**src/rtl/mem_port_arbiter.sv**
```systemverilog
// Round-robin arbiter/sequencer for the shared 256-bit data-memory port.
// One line transfer at a time, with a one-cycle gap after each and a watchdog abort.
module mem_port_arbiter #(
  parameter int ADDR_W  = 32,
  parameter int DATA_W  = 256,
  parameter int TIMEOUT = 1023
) (
  input  logic              clk_i,
  input  logic              rst_i,
  input  logic              m0_enable_i,
  input  logic              m0_write_i,
  input  logic [ADDR_W-1:0] m0_addr_i,
  input  logic [DATA_W-1:0] m0_data_i,
  output logic [DATA_W-1:0] m0_data_o,
  output logic              m0_ack_o,
  input  logic              m1_enable_i,
  input  logic              m1_write_i,
  input  logic [ADDR_W-1:0] m1_addr_i,
  input  logic [DATA_W-1:0] m1_data_i,
  output logic [DATA_W-1:0] m1_data_o,
  output logic              m1_ack_o,
  input  logic [DATA_W-1:0] mem_data_i,
  input  logic              mem_ack_i,
  output logic [DATA_W-1:0] mem_data_o,
  output logic [ADDR_W-1:0] mem_addr_o,
  output logic              mem_enable_o,
  output logic              mem_write_o,
  output logic              grant_o,
  output logic              busy_o,
  output logic              err_o
);

  typedef enum logic [1:0] {S_IDLE, S_BUSY, S_GAP} state_e;

  localparam logic [15:0] TIMEOUT_C = 16'(TIMEOUT);

  state_e              state_q, state_d;
  logic                last_grant_q, last_grant_d;
  logic [ADDR_W-1:0]   addr_q, addr_d;
  logic [DATA_W-1:0]   wdata_q, wdata_d;
  logic                write_q, write_d;
  logic                enable_q, enable_d;
  logic                err_q, err_d;
  logic [15:0]         wd_cnt_q, wd_cnt_d;

  logic any_req;
  logic pick;
  logic timeout_hit;
  logic done;

  // On a tie the requester that did not win last time gets the port.
  assign any_req     = m0_enable_i | m1_enable_i;
  assign pick        = (m0_enable_i && m1_enable_i) ? ~last_grant_q : m1_enable_i;
  assign timeout_hit = (TIMEOUT != 0) && (state_q == S_BUSY) && (wd_cnt_q == TIMEOUT_C);
  assign done        = (state_q == S_BUSY) && (mem_ack_i || timeout_hit);

  always_ff @(posedge clk_i) begin
    if (!rst_i) begin
      state_q <= S_IDLE;
    end else begin
      state_q <= state_d;
    end
  end

  always_comb begin
    state_d = state_q;
    case (state_q)
      S_IDLE:  if (any_req) state_d = S_BUSY;
      S_BUSY:  if (done) state_d = S_GAP;
      S_GAP:   state_d = S_IDLE;
      default: state_d = S_IDLE;
    endcase
  end

  always_comb begin
    m0_ack_o  = done && !last_grant_q;
    m1_ack_o  = done && last_grant_q;
    // A watchdog abort returns zero data; only a real ack carries memory data.
    m0_data_o = (m0_ack_o && mem_ack_i) ? mem_data_i : '0;
    m1_data_o = (m1_ack_o && mem_ack_i) ? mem_data_i : '0;
  end

  always_comb begin
    last_grant_d = last_grant_q;
    addr_d       = addr_q;
    wdata_d      = wdata_q;
    write_d      = write_q;
    enable_d     = enable_q;
    err_d        = err_q;
    wd_cnt_d     = wd_cnt_q;
    case (state_q)
      S_IDLE: begin
        if (any_req) begin
          last_grant_d = pick;
          addr_d       = pick ? m1_addr_i  : m0_addr_i;
          wdata_d      = pick ? m1_data_i  : m0_data_i;
          write_d      = pick ? m1_write_i : m0_write_i;
          enable_d     = 1'b1;
          wd_cnt_d     = '0;
        end
      end
      S_BUSY: begin
        if (done) begin
          enable_d = 1'b0;
          if (!mem_ack_i) err_d = 1'b1;
        end else begin
          wd_cnt_d = wd_cnt_q + 16'd1;
        end
      end
      default: ;
    endcase
  end

  always_ff @(posedge clk_i) begin
    if (!rst_i) begin
      last_grant_q <= 1'b1;
      addr_q       <= '0;
      wdata_q      <= '0;
      write_q      <= 1'b0;
      enable_q     <= 1'b0;
      err_q        <= 1'b0;
      wd_cnt_q     <= '0;
    end else begin
      last_grant_q <= last_grant_d;
      addr_q       <= addr_d;
      wdata_q      <= wdata_d;
      write_q      <= write_d;
      enable_q     <= enable_d;
      err_q        <= err_d;
      wd_cnt_q     <= wd_cnt_d;
    end
  end

  assign mem_addr_o   = addr_q;
  assign mem_data_o   = wdata_q;
  assign mem_write_o  = write_q;
  assign mem_enable_o = enable_q;
  assign grant_o      = last_grant_q;
  assign busy_o       = (state_q == S_BUSY);
  assign err_o        = err_q;

endmodule

```
**config.mk**
```make
export PLATFORM = asap7
export DESIGN_NAME = mem_port_arbiter
export DESIGN_NICKNAME = d
export VERILOG_FILES = /design/src/rtl/mem_port_arbiter.sv
export SDC_FILE = /design/constraint.sdc
export NUM_CORES = 1
export LEC_CHECK = 0
export ABC_CLOCK_PERIOD_IN_PS = 910
export BUFFER_PORTS_ARGS = -buffer_cell BUFx2_ASAP7_75t_R
export CAP_MARGIN = 20
export CELL_PAD_IN_SITES_DETAIL_PLACEMENT = 1
export CELL_PAD_IN_SITES_GLOBAL_PLACEMENT = 2
export CORE_AREA = 2 2 53.5 53.7
export CORNER = WC
export CTS_BUF_LIST = BUFx8_ASAP7_75t_R
export DETAILED_ROUTE_END_ITERATION = 10
export DIE_AREA = 0 0 55.5 55.7
export HOLD_SLACK_MARGIN = 3.0
export PLACE_DENSITY = 0.57
export SLEW_MARGIN = 20
export SYNTH_ARGS = -nofsm -noshare
export SYNTH_HDL_FRONTEND = slang
export SYNTH_SLANG_ARGS = --single-unit
```
**constraint.sdc**
```tcl
# times in ps, capacitances in fF
create_clock -name clk_i -period 910 [get_ports clk_i]
set_input_delay 182 -clock clk_i [delete_from_list [all_inputs] [get_ports clk_i]]
set_output_delay 182 -clock clk_i [all_outputs]
set_load 1 [all_outputs]
```
# Word-level counts from Yosys, hierarchy flattened
# Cells that the tools add are included.
[classes]
n_addsub = 1
n_eq_ne = 5
mux = 15
n_bitwise = 3
n_reduce_logical = 16
[ops]
columns = ["operator", "n"]
rows = [
  ["two-way mux 256 bit", 3],
  ["two-way mux 16 bit", 2],
  ["two-way mux 32 bit", 1],
  ["one-hot mux 16 bit (2 select lines)", 1],
  ["adder 16 x 1 -> 16 bit, second input constant", 1],
  ["== test 16 x 10 -> 1 bit, second input constant", 1],
  ["AND reduction 3 bit", 3],
  ["logical AND 1 bit", 7],
  ["two-way mux 1 bit", 4],
  ["two-way mux 2 bit", 2],
  ["inequality test 2 bit, second input constant", 2],
  ["one-hot mux 2 bit (2 select lines)", 1],
  ["AND reduction 2 bit", 2],
  ["== test 2 x 1 -> 1 bit, second input constant", 1],
  ["logical NOT 2 bit", 1],
  ["inequality test 2 x 1 -> 1 bit, second input constant", 1],
  ["inverter 1 bit", 2],
  ["one-hot mux 1 bit (2 select lines)", 1],
  ["nonzero test 2 bit", 1],
  ["logical NOT 1 bit", 1],
  ["logical OR 1 bit", 1],
  ["bitwise OR 1 bit", 1],
]
[totals]
register_bits = 310
in_bits = 839
out_inout_bits = 807
wordCells = 48

# Depth between registers and ports, before layout
[depth]
depth_word = 7
ltp_mapped = 9
mapped_depth_nobuf = 5

# Worst setup path before layout
# OpenSTA, ideal clock, no wires.
[synth_path]
path_kind = "flip-flop to output port"
from = "reg wd_cnt_q[0]"
to = "out m0_ack_o"
arrival_ps = 364.9
required_time_ps = 728.0
path_slack_ps = 363.1
stages_incl_launch_ff = 7
path_buffers = 1
cell_sequence = "DFFHQNx1 -> OR5x2 -> OR3x1 -> BUFx6f -> NOR2x1 -> OA21x2 -> AND2x2"
[synth_between]
elab_chain_cells = 5
[synth_lines]
columns = ["item", "line", "text"]
rows = [
  ["start, declared", "44", "logic [15:0] wd_cnt_q, wd_cnt_d;"],
  ["start signal, assigned", "130", "wd_cnt_q <= wd_cnt_d;"],
  ["== test 16 x 10 -> 1 bit", "54", "assign timeout_hit = (TIMEOUT != 0) && (state_q == S_BUSY) && (wd_cnt_q == TIMEOUT_C);"],
  ["logical AND 1 bit", "54", ""],
  ["logical OR 1 bit", "55", "assign done = (state_q == S_BUSY) && (mem_ack_i || timeout_hit);"],
  ["logical AND 1 bit", "55", ""],
  ["logical AND 1 bit", "76", "m0_ack_o = done && !last_grant_q;"],
  ["end, declared", "15", "output logic m0_ack_o,"],
]
# Every way passes these cells.

# Final worst setup path
[layout_path]
from = "reg state_q[0]"
to = "out m0_data_o[24]"
[layout_between]
elab_chain_cells = 7
[layout_lines]
columns = ["item", "line", "text"]
rows = [
  ["start, declared", "37", "state_e state_q, state_d;"],
  ["start signal, assigned", "61", "state_q <= state_d;"],
  ["== test 2 x 1 -> 1 bit *", "54, 55", ""],
  ["logical AND 1 bit", "54", ""],
  ["logical OR 1 bit", "55", ""],
  ["logical AND 1 bit *", "55", ""],
  ["logical AND 1 bit *", "76", ""],
  ["logical AND 1 bit *", "79", "m0_data_o = (m0_ack_o && mem_ack_i) ? mem_data_i : '0;"],
  ["two-way mux 256 bit *", "79", ""],
  ["end, declared", "14", "output logic [DATA_W-1:0] m0_data_o,"],
]
# Mark *: on every way between the ends. The rest lies on a longest branch, timed or not.

==> results.sh <==
export IMPL_status="finished clean"
export IMPL_syn_area_per_cell_sq_um=0.106
export IMPL_path_max_fanout=87
export IMPL_holdBufCountCts=0
export IMPL_yosys_cell_types_count=28
export IMPL_root_buffer="BUFx8"
export IMPL_tritoncts="done"
export IMPL_p_leak_nw=6430
export IMPL_yosys_area_share_simple_pct=40.7
export IMPL_placed_cells=4645
export IMPL_swShare_pct=31.1
export IMPL_clk_path_buf_depth=3
export IMPL_cap_violations=0
export IMPL_overflow=0
export IMPL_grt_pass1_vias=29446
export IMPL_cts_setup_buffers=0
export IMPL_path_clk_slew_ps=21
export IMPL_powerDensity_nw_per_um2=2650
export IMPL_min_path_type="flip-flop to flip-flop"
export IMPL_drt_initial_drc_count=524
export IMPL_setup_viol=0
export IMPL_dieArea_sq_um=3090
export IMPL_relSlewSlack_pct=20.6
export IMPL_hpwl_mm=22.3
export IMPL_period_needed_ps=817
export IMPL_path_buf_inv=3
export IMPL_tightest_slew_ps=254
export IMPL_crit_required_ps=728
export IMPL_path_class="flip-flop to primary output"
export IMPL_combPwrFrac_pct=37.4
export IMPL_drc=0
export IMPL_port_buffer_count=1645
export IMPL_drv_slew=0
export IMPL_total_power_mw=1.12
export IMPL_rows=190
export IMPL_cp_start_kind="flip-flop"
export IMPL_power_share_clock_pct=28.0
export IMPL_synth_xor_xnor_area_share_pct=0.0525
export IMPL_finalSetupTns_ps=0
export IMPL_syn_nets=3729
export IMPL_yosysWarnings=1
export IMPL_seq_power_share_pct=34.7
export IMPL_grt_max_degree=94
export IMPL_ir_worst_vdd_mv=0.760
export IMPL_min_period_over_period_pct=89.8
export IMPL_crit_slowest_cell="AND3x1"
export IMPL_ys_seq_area_share_pct=29.6
export IMPL_cts_buffers=48
export IMPL_intPower_mw=0.765
export IMPL_die_w_microns=55.5
export IMPL_synth_comb_area_leader="simple AND/OR/NAND/NOR gates"
export IMPL_ant_nets=0
export IMPL_grt_total_usage_pct=9.22
export IMPL_insertion_delay_ps=131
export IMPL_finalCoreUtilization_pct=16.0
export IMPL_power_switching_mw=0.349
export IMPL_wl_per_cell_microns=5.29
export IMPL_pre_cts_ws_ps=156
export IMPL_cp_common_cell="AND2x2"
export IMPL_hold_viol=0
export IMPL_rsz0062_at_grt="false"
export IMPL_synthesis_area_sq_um=305
export IMPL_fin_skew_ps=9.79
export IMPL_drt_wl_total_mm=25.0
export IMPL_first_pass_iters=7
export IMPL_crit_family="simple AND/OR/NAND/NOR gates"
export IMPL_synth_seq_cells=310
export IMPL_arrival_ps=635
export IMPL_ios=1646
export IMPL_avgViaCountPerCell=6.65
export IMPL_floorplan_initialDensity_pct=11.6
export IMPL_cts_resized_gates=0
export IMPL_fin_ws_ps=92.7
export IMPL_fmax_mhz=1220
export IMPL_drive_above_1_share_pct=76.5
export IMPL_globalplace_congestion=0.686
export IMPL_diodes=0
export IMPL_syn2layout_area_growth_pct=38.4
export IMPL_clock_sinks=310
export IMPL_max_stage_delay_ps=95
export IMPL_stdcell_count=4729
export IMPL_synth_compound_area_share_pct=12.9
export IMPL_htreeDepth=2
export IMPL_cp_cell_sequence="INVx1 > AND2x2 > AND3x1 > BUFx6f > AND2x2 > BUFx2"
export IMPL_grt_pass1_wl_mm=30.6
export IMPL_cp_end_kind="primary output"
export IMPL_die_height_microns=55.7
export IMPL_synth_adder_area_share_pct=0
export IMPL_nets=4968
export IMPL_dr_total_vias=31427
export IMPL_syn_inst=2890
export IMPL_coreArea_sq_um=2640
[layout by cell type (no fill, tap or decap), drive strengths merged]
cell and n:
AO21 10, AND3 8, OA21 9, NAND2 7
NOR2 2, AOI211 2, AOI22 8, AO32 1
OR3 292, OR4 6, AO22 1, AOI21 2
AND2 1097, BUF 1763, OAI21 8, OR5 3
AND5 2, INV 327, OA211 295, DFFHQN 310
OAI22 1, OR2 2, XOR2 1
[Yosys cell counts (all sizes together)]
| master | count | area (sq um) |
|---|---|---|
| AOI21 | 2 | 0.233 |
| AND3 | 8 | 0.700 |
| XOR2 | 1 | 0.160 |
| OAI21 | 8 | 0.933 |
| OR3 | 292 | 25.5 |
| OA21 | 9 | 0.919 |
| AND5 | 2 | 0.233 |
| DFFHQN | 310 | 90.4 |
| AOI22 | 8 | 1.17 |
| INV | 309 | 13.5 |
| AO22 | 1 | 0.146 |
| BUF | 514 | 37.7 |
| NOR2 | 2 | 0.175 |
| AOI211 | 2 | 0.350 |
| NAND2 | 7 | 0.612 |
| OR5 | 3 | 0.379 |
| AO21 | 10 | 0.875 |
| AO32 | 1 | 0.117 |
| OA211 | 295 | 34.4 |
| OR2 | 2 | 0.233 |
| OR4 | 6 | 0.627 |
| AND2 | 1097 | 96.0 |
| OAI22 | 1 | 0.146 |
[state kept, by name, indices dropped and copies added, names as in the netlist]
signal        count
mem_data_o      256
mem_addr_o       32
wd_cnt_q         16
state_q           2
err_o             1
grant_o           1
mem_enable_o      1
mem_write_o       1
[stage by stage]
step                hold WS (ps)  instance area, sq um
floorplan                   78.6                   305
global placement            81.2                   409
detailed placement          83.1                   410
CTS                         83.5                   421
global route                86.2                   423
finish                      82.6                   423
[worst reg2reg max path: stages (launching register included)]
cell,delay [ps]
DFFHQNx1,102
OAI21x1,92
BUFx3,77
BUFx2,120
AND2x2,69
OR3x1,39
OA211x2,47
[metal layers]
metal	routed length [microns]	track usage [%]	vias to the layer above	part of all wire, %
M1	-	-	11324	-
M2	6830	13.5	16343	27
M3	10500	17.1	2637	42
M4	3840	7.42	1089	15
M5	3730	7.86	22	15
M6	9	0	12	0.036
M7	106	0.271	-	0.42
[cell type report]
cell class,count,area (sq um)
Multi-Input combinational cell,1757,164
Tap cell,572,16.7
Fill cell,12801,2210
Timing Repair Buffer,1703,127
Clock buffer,60,10.5
Clock inverter,18,1.06
Inverter,309,13.5
Sequential cell,310,90.4
[power groups by stage]
| stage | Sequential (mW) | Clock [mW] | Combinational (mW) |
|---|---|---|---|
| 4_1_cts | 0.388 | 0.321 | 0.430 |
| 2_1_floorplan | 0.397 | 0 | 0.270 |
| 3_5_place_dp | 0.398 | 0 | 0.428 |
| 5_1_grt | 0.390 | 0.335 | 0.446 |
| 3_3_place_gp | 0.398 | 0 | 0.427 |
| 6_report | 0.388 | 0.313 | 0.418 |
[final timing paths]
check / cells after the start / endpoint / slack, ps / start
worst max-delay path: 6 / m0_data_o[24] / 93 / state_q[0]
worst max register to register: 6 / mem_data_o[205] / 340 / grant_o
worst min register to register: 1 / wd_cnt_q[14] / 83 / wd_cnt_q[14]
worst min-delay path: 1 / wd_cnt_q[14] / 83 / wd_cnt_q[14]
[logic make-up (layout without fill, tap and decap cells)]
logic type | after synthesis | after routing
simple gates | 1419 | 1419
compound gates | 337 | 337
xor+xnor | 1 | 1
flops | 310 | 310
buf+inv | 823 | 2090
Note: power is estimated with default switching activity, not from simulation.
